==> config.mk <==
export PLATFORM = ihp-sg13g2
export DESIGN_NAME = trap_unit
export DESIGN_NICKNAME = d
export VERILOG_FILES = /design/src/rtl/trap_unit.sv
export SDC_FILE = /design/constraint.sdc
export NUM_CORES = 1
export LEC_CHECK = 0
export BUFFER_PORTS_ARGS = -buffer_cell sg13g2_buf_4
export CORE_AREA = 18 18 198 130
export CTS_CLUSTER_SIZE = 4
export DETAILED_ROUTE_END_ITERATION = 6
export DIE_AREA = 0 0 216 148
export PLACE_DENSITY = 0.78
export SYNTH_ARGS = -nofsm -noshare
export SYNTH_HDL_FRONTEND = slang
export SYNTH_SLANG_ARGS = --single-unit
==> constraint.sdc <==
create_clock -name clk -period 1.8 [get_ports clk]
set_input_delay 0.36 -clock clk [delete_from_list [all_inputs] [get_ports clk]]
set_output_delay 0.36 -clock clk [all_outputs]
set_load 0.1 [all_outputs]
==> src/rtl/trap_unit.sv <==
// ============================================================================
// Module   : trap_unit
// Purpose  : Sequences a trap or MRET between the exec stage and the CSR file.
//            Accepts one request, flushes the pipeline until it drains, emits
//            a single-cycle CSR update strobe with its payload, then hands
//            fetch a redirect PC over a valid/ready handshake.
// Ports    : clk, rst_n (async, active-low)
//            exc_valid/exc_cause/exc_pc/exc_tval, mret_valid   - exec requests
//            pipe_idle                                          - drain status
//            mstatus, mtvec, mepc, privilege_mode               - CSR values
//            busy, flush                                        - pipeline ctl
//            trap_do_update + trap_mcause/trap_mepc/trap_mtval  - trap strobe
//            xret_do_update + xret_new_mstatus/_privilege_mode  - MRET strobe
//            redirect_valid/redirect_pc/redirect_ready          - fetch redirect
// Config   : TRAP_MTVAL_EN - when defined, exc_tval is latched onto
//            trap_mtval; otherwise trap_mtval is tied to zero.
// Widths   : `XLEN / `ALEN, normally from params.svh; defaulted to 32 here.
// Revision : 1.0 - initial release
// ============================================================================
`default_nettype none

`ifndef XLEN
`define XLEN 32
`endif
`ifndef ALEN
`define ALEN 32
`endif

module trap_unit (
  input  logic              clk,
  input  logic              rst_n,
  input  logic              exc_valid,
  input  logic [3:0]        exc_cause,
  input  logic [`ALEN-1:0]  exc_pc,
  input  logic [`XLEN-1:0]  exc_tval,
  input  logic              mret_valid,
  input  logic              pipe_idle,
  input  logic [`XLEN-1:0]  mstatus,
  input  logic [`XLEN-1:0]  mtvec,
  input  logic [`XLEN-1:0]  mepc,
  input  logic [1:0]        privilege_mode,
  output logic              busy,
  output logic              flush,
  output logic              trap_do_update,
  output logic [3:0]        trap_mcause,
  output logic [`ALEN-1:0]  trap_mepc,
  output logic [`XLEN-1:0]  trap_mtval,
  output logic              xret_do_update,
  output logic [`XLEN-1:0]  xret_new_mstatus,
  output logic [1:0]        xret_new_privilege_mode,
  output logic              redirect_valid,
  output logic [`ALEN-1:0]  redirect_pc,
  input  logic              redirect_ready
);

  typedef enum logic [1:0] {
    S_IDLE     = 2'd0,
    S_DRAIN    = 2'd1,
    S_COMMIT   = 2'd2,
    S_REDIRECT = 2'd3
  } state_t;

  state_t             state, state_nxt;
  logic               kind_trap;     // 1: trap, 0: MRET
  logic [3:0]         cause_q;
  logic [`ALEN-1:0]   epc_q;
  logic [`XLEN-1:0]   xret_mstatus_q;
  logic [1:0]         xret_priv_q;
  logic [`ALEN-1:0]   target_q;
  logic [`XLEN-1:0]   xret_mstatus_calc;

  // Current privilege is not needed: only M-mode exists, and the MRET target
  // privilege comes from mstatus.MPP. Low PC/tvec bits are masked by design.
  wire unused_ok = &{1'b0, privilege_mode, mtvec, mepc, exc_pc};

  // ---------------------------------------------------------------- state
  always_ff @(posedge clk or negedge rst_n) begin
    if (!rst_n) state <= S_IDLE;
    else        state <= state_nxt;
  end

  always_comb begin
    state_nxt = state;
    case (state)
      S_IDLE:     if (exc_valid || mret_valid) state_nxt = S_DRAIN;
      S_DRAIN:    if (pipe_idle)               state_nxt = S_COMMIT;
      S_COMMIT:                                state_nxt = S_REDIRECT;
      S_REDIRECT: if (redirect_ready)          state_nxt = S_IDLE;
      default:                                 state_nxt = S_IDLE;
    endcase
  end

  // MRET mstatus: MIE <- MPIE, MPIE <- 1, MPP <- M (only M-mode implemented).
  always_comb begin
    xret_mstatus_calc        = mstatus;
    xret_mstatus_calc[3]     = mstatus[7];
    xret_mstatus_calc[7]     = 1'b1;
    xret_mstatus_calc[12:11] = 2'b11;
  end

  // ---------------------------------------------------------------- payload
  // MRET payload is captured on the DRAIN->COMMIT edge so the strobe payload
  // is fully registered; mstatus cannot change while the pipe is drained.
  always_ff @(posedge clk or negedge rst_n) begin
    if (!rst_n) begin
      kind_trap      <= 1'b0;
      cause_q        <= '0;
      epc_q          <= '0;
      xret_mstatus_q <= '0;
      xret_priv_q    <= '0;
      target_q       <= '0;
    end else begin
      if (state == S_IDLE) begin
        if (exc_valid) begin
          kind_trap <= 1'b1;
          cause_q   <= exc_cause;
          epc_q     <= {exc_pc[`ALEN-1:1], 1'b0};
        end else if (mret_valid) begin
          kind_trap <= 1'b0;
        end
      end
      if (state == S_DRAIN && pipe_idle) begin
        xret_mstatus_q <= xret_mstatus_calc;
        xret_priv_q    <= mstatus[12:11];
      end
      if (state == S_COMMIT) begin
        target_q <= kind_trap ? {mtvec[`ALEN-1:2], 2'b00}
                              : {mepc[`ALEN-1:1], 1'b0};
      end
    end
  end

`ifdef TRAP_MTVAL_EN
  logic [`XLEN-1:0] tval_q;

  always_ff @(posedge clk or negedge rst_n) begin
    if (!rst_n)                        tval_q <= '0;
    else if (state == S_IDLE && exc_valid) tval_q <= exc_tval;
  end

  assign trap_mtval = tval_q;
`else
  wire unused_tval_ok = &{1'b0, exc_tval};

  assign trap_mtval = '0;
`endif

  // ---------------------------------------------------------------- outputs
  assign busy                    = (state != S_IDLE);
  assign flush                   = (state != S_IDLE);
  assign trap_do_update          = (state == S_COMMIT) &&  kind_trap;
  assign xret_do_update          = (state == S_COMMIT) && !kind_trap;
  assign trap_mcause             = cause_q;
  assign trap_mepc               = epc_q;
  assign xret_new_mstatus        = xret_mstatus_q;
  assign xret_new_privilege_mode = xret_priv_q;
  assign redirect_valid          = (state == S_REDIRECT);
  assign redirect_pc             = target_q;

endmodule

`default_nettype wire
Yosys cells after proc, flatten, opt, wreduce, memory -nomap -nowiden
Cells that the tools add are included.
Word-level totals
  flip-flop bits (word level): 104
  logic and storage cells: 31
  bits of input ports: 172
Cells by class
  reductions and logical operators: 11
  mux-type cells: 7
  eq/ne operators: 6
Operator list (number)
  32-bit 2-to-1 mux: 1
  2-bit one-hot mux with 4 select lines: 1
  2-bit 2-to-1 mux: 3
  2-bit equality test (second input constant): 2
  2-bit != test (second input constant): 2
  2-bit AND reduction: 2
  2-bit nonzero test: 2
  1-bit logical AND: 3
  3-bit AND reduction: 1
  2-bit by 1-bit equality test with 1-bit output (second input constant): 1
  2-bit zero test: 1
  1-bit 2-to-1 mux: 2
  2-bit by 1-bit != test with 1-bit output (second input constant): 1
  1-bit zero test: 1
  1-bit logical OR: 1

Depth between registers and ports, before layout
  word-level depth: 3
  depth in mapped cells: 5
  depth with buffers taken out: 3

Worst setup path after synthesis
Ideal clock, no wire load.
  kind: register -> output
  start: register state[0]
  end: output port flush
  stages on the path, launching flop included: 4
  arrival: 1.035 ns
  path slack: 0.405 ns
  path through: dfrbpq_1 -> nor2_2 -> inv_1 -> buf_1
Between the ends
  word-level cells in the longest chain between the ends: 1
RTL lines
  from (decl): RTL line 63  | state_t state, state_nxt;
  from (signal assigned): RTL line 79  | else state <= state_nxt;
  2-bit nonzero test
  to (decl): RTL line 43  | output logic flush,
Every way passes these cells.

Worst setup path in the final report
  start: register state[1]
  end: output port trap_do_update
Between the ends
  word-level cells in the longest chain between the ends: 2
RTL lines
  2-bit equality test: RTL line 151  | assign trap_do_update = (state == S_COMMIT) && kind_trap;
  1-bit logical AND: RTL line 151
  to (decl): RTL line 44  | output logic trap_do_update,
Every way passes these cells.

==> impl_metrics.json <==
{
  "tightest_slew_ps": 317,
  "clockBufferDepth": 2,
  "grt_max_degree": 17,
  "ctsResizeCount": 0,
  "syn_inst": 366,
  "end_kind": "output port",
  "status": "finished with violations",
  "p_leak_nw": 588,
  "synth.distinct_cells": 20,
  "io_pins": 311,
  "synth_area_mm2": 0.00802,
  "chipWidth_um": 216,
  "wire_per_inst_um": 31.3,
  "drt.antenna.violating_nets": 0,
  "drt-pass1-iter-count": 4,
  "fin_tns_setup_ps": 0,
  "diodes": 0,
  "worstPathArrival_ps": 1210,
  "drive_gt1_share_pct": 41.0,
  "grt_antenna_before_repair": 0,
  "synth_simple_gate_area_share_pct": 7.62,
  "p_clk_share_pct": 14.4,
  "yosys_register_bits": 101,
  "min_period_ps": 1570,
  "fin_worst_skew_ps": 2.88,
  "post-place-ws_ps": 396,
  "row_count": 29,
  "worstSetupStartpointType": "flip-flop",
  "cts-root-buf": "buf_8",
  "die_y_um": 148,
  "path_max_fanout": 7,
  "syn2layout_area_growth_pct": 53.1,
  "clkTransAtPathRegs_ps": 30,
  "core-area_mm2": 0.0197,
  "power_switching_w": 0.00608,
  "fin_crit_sh_pct": 87.0,
  "grt_pass1_vias": 3870,
  "numCtsBuffers": 17,
  "combinationalPowerShare_pct": 50.1,
  "dieArea_mm2": 0.0320,
  "intPower_w": 0.00792,
  "initial_core_util_pct": 40.8,
  "required_ps": 1440,
  "track_usage_pct": 8.57,
  "setup_slack_ps": 235,
  "num_vias": 3411,
  "dp_hpwl_mm": 17.6,
  "yosysSeqAreaShare_pct": 61.7,
  "clk_latency_ps": 290,
  "ir_drop_mv": 13.4,
  "drtIter0Drc": 142,
  "criticalPathCategory": "reg -> out",
  "nets": 819,
  "rsz0062_at_grt": "no",
  "seqPwrFrac_pct": 35.5,
  "switching_share_pct": 43.4,
  "violations": "max-fanout violations",
  "ctsHoldBuffers": 0,
  "worst_path_max_delay_cell": "nor2b_1",
  "synth_top_cell_by_area": "dfrbpq_1",
  "whs_ps": 255,
  "power_density_mw_per_mm2": 1140,
  "routed_wl_mm": 20.5,
  "n_tap_cell": 0,
  "gp_routability_congestion": 0.594,
  "synthTopCellsByArea": "dfrbpq_1 (62%), mux2_1 (14%), a21oi_1 (6.8%)",
  "hold_viol": 0,
  "synth_xor_area_share_pct": 0,
  "yosysWarnings": 1,
  "synthMuxAreaShare_pct": 15.5,
  "cts_htree_levels": 4,
  "grt_pass1_wl_mm": 30.2,
  "max_freq_mhz": 639,
  "remaining_drc_errors": 0,
  "via_per_inst": 5.20,
  "holdCritPathClass": "in -> reg",
  "cts_setup_buffers": 0,
  "synth_comb_area_leader": "multiplexers",
  "maxCapViolCount": 0,
  "syn_avg_cell_area_um2": 21.9,
  "overflow": 0,
  "portBuffers": 237,
  "maxSlewViolCount": 0,
  "crit_chain": "nor2b_1, and2_1, buf_4",
  "synth_top_area_share_pct": 61.7,
  "drv_fanout": 1,
  "cts_tree": "built",
  "synth_compound_area_share_pct": 7.19,
  "max_slew_margin_pct": 87.3,
  "crit_path_max_incr_delay_ps": 330,
  "finalSetupViolCount": 0,
  "clock_sinks": 101
}
[flip-flops by register name (all words and copies together), names as in the netlist]
register	flops
kind_trap	1
trap_mcause	4
trap_mepc	31
state	2
redirect_pc	31
xret_new_privilege_mode	2
xret_new_mstatus	30
[cells by family (layout without fill, tap and decap cells)]
logic type	count (synthesis)	after routing
AO/OA/AOI/OAI	63	63
buffers and inverters	60	317
flip-flops	101	101
multiplexers	68	68
other	1	34
AND/OR/NAND/NOR	73	73
[metal layers]
metal	wire length [µm]	up-vias	share of wire [%]	GRT usage [%]
Metal2	10700	1572	52	20.0
Metal3	9710	18	47	14.8
Metal1	-	1821	-	-
Metal4	141	0	0.69	0.170
Metal5	0	-	0	0
[cell usage after synthesis, drive strengths merged]
master  number
tielo        1
a21o         1
mux2        68
nand2        3
a22oi        1
or2          1
nor2b        2
inv          2
and2        34
o21ai        1
nor2        33
a21oi       60
dfrbpq     101
buf         58
[worst max-delay path, delay by kind of cell (launching register included)]
family                 cells  cell delay (ps)
DFF                        1              250
and+or+nand+nor            2              490
buffers and inverters      1              170
[power groups by stage]
stage	Combinational (W)	Sequential (W)	Clock, W
floorplan	0.00163	0.00848	0
global placement	0.00698	0.00496	0
detailed placement	0.00705	0.00500	0
CTS	0.00706	0.00499	0.00205
global route	0.00727	0.00508	0.00213
finish	0.00702	0.00497	0.00201
[worst paths after layout]
check	to	slack [ps]	from	depth (start not counted)
max	trap_do_update	230	state[1]	3
min	xret_new_mstatus[6]	250	mstatus[6]	2
max reg2reg	redirect_pc[27]	380	state[1]	6
min reg2reg	redirect_pc[10]	310	redirect_pc[10]	2
max in group asynchronous	redirect_pc[14]	1040	rst_n	3
min in group asynchronous	xret_new_mstatus[3]	280	rst_n	1
[per-stage QoR]
step	instance area, µm²	power [W]	utilization (%)	cells
global route	12300	0.0145	62.4	656
global placement	11500	0.0119	58.3	628
detailed placement	11500	0.0120	58.3	628
floorplan	8260	0.0101	-	399
CTS	12300	0.0141	62.4	656
finish	12300	0.0140	62.4	656
[layout by cell type, fill, tap and decap left out]
cell / synthesis / routed
nand2_2: 2 / 2
a21oi_1: 60 / 60
buf_4: 0 / 237
nor2b_1: 2 / 2
a21o_1: 1 / 1
mux2_2: 6 / 6
buf_8: 4 / 2
nor2_1: 31 / 31
o21ai_1: 1 / 1
tielo: 1 / 34
mux2_1: 62 / 62
buf_1: 40 / 45
buf_16: 3 / 16
a22oi_1: 1 / 1
and2_1: 34 / 34
dfrbpq_1: 101 / 101
nor2_2: 2 / 2
buf_2: 11 / 4
or2_1: 1 / 1
nand2_1: 1 / 1
inv_1: 2 / 13
[cell type report]
| type | count | area [µm²] |
|---|---|---|
| sequential | 101 | 4950 |
| inverter | 2 | 10.9 |
| clock inverter | 11 | 59.9 |
| fill | 939 | 7400 |
| tie | 34 | 247 |
| clock buffer | 17 | 749 |
| multi-input combinational | 204 | 2430 |
| timing repair buffer | 287 | 3830 |
Note: power is estimated with default switching activity, not from simulation.
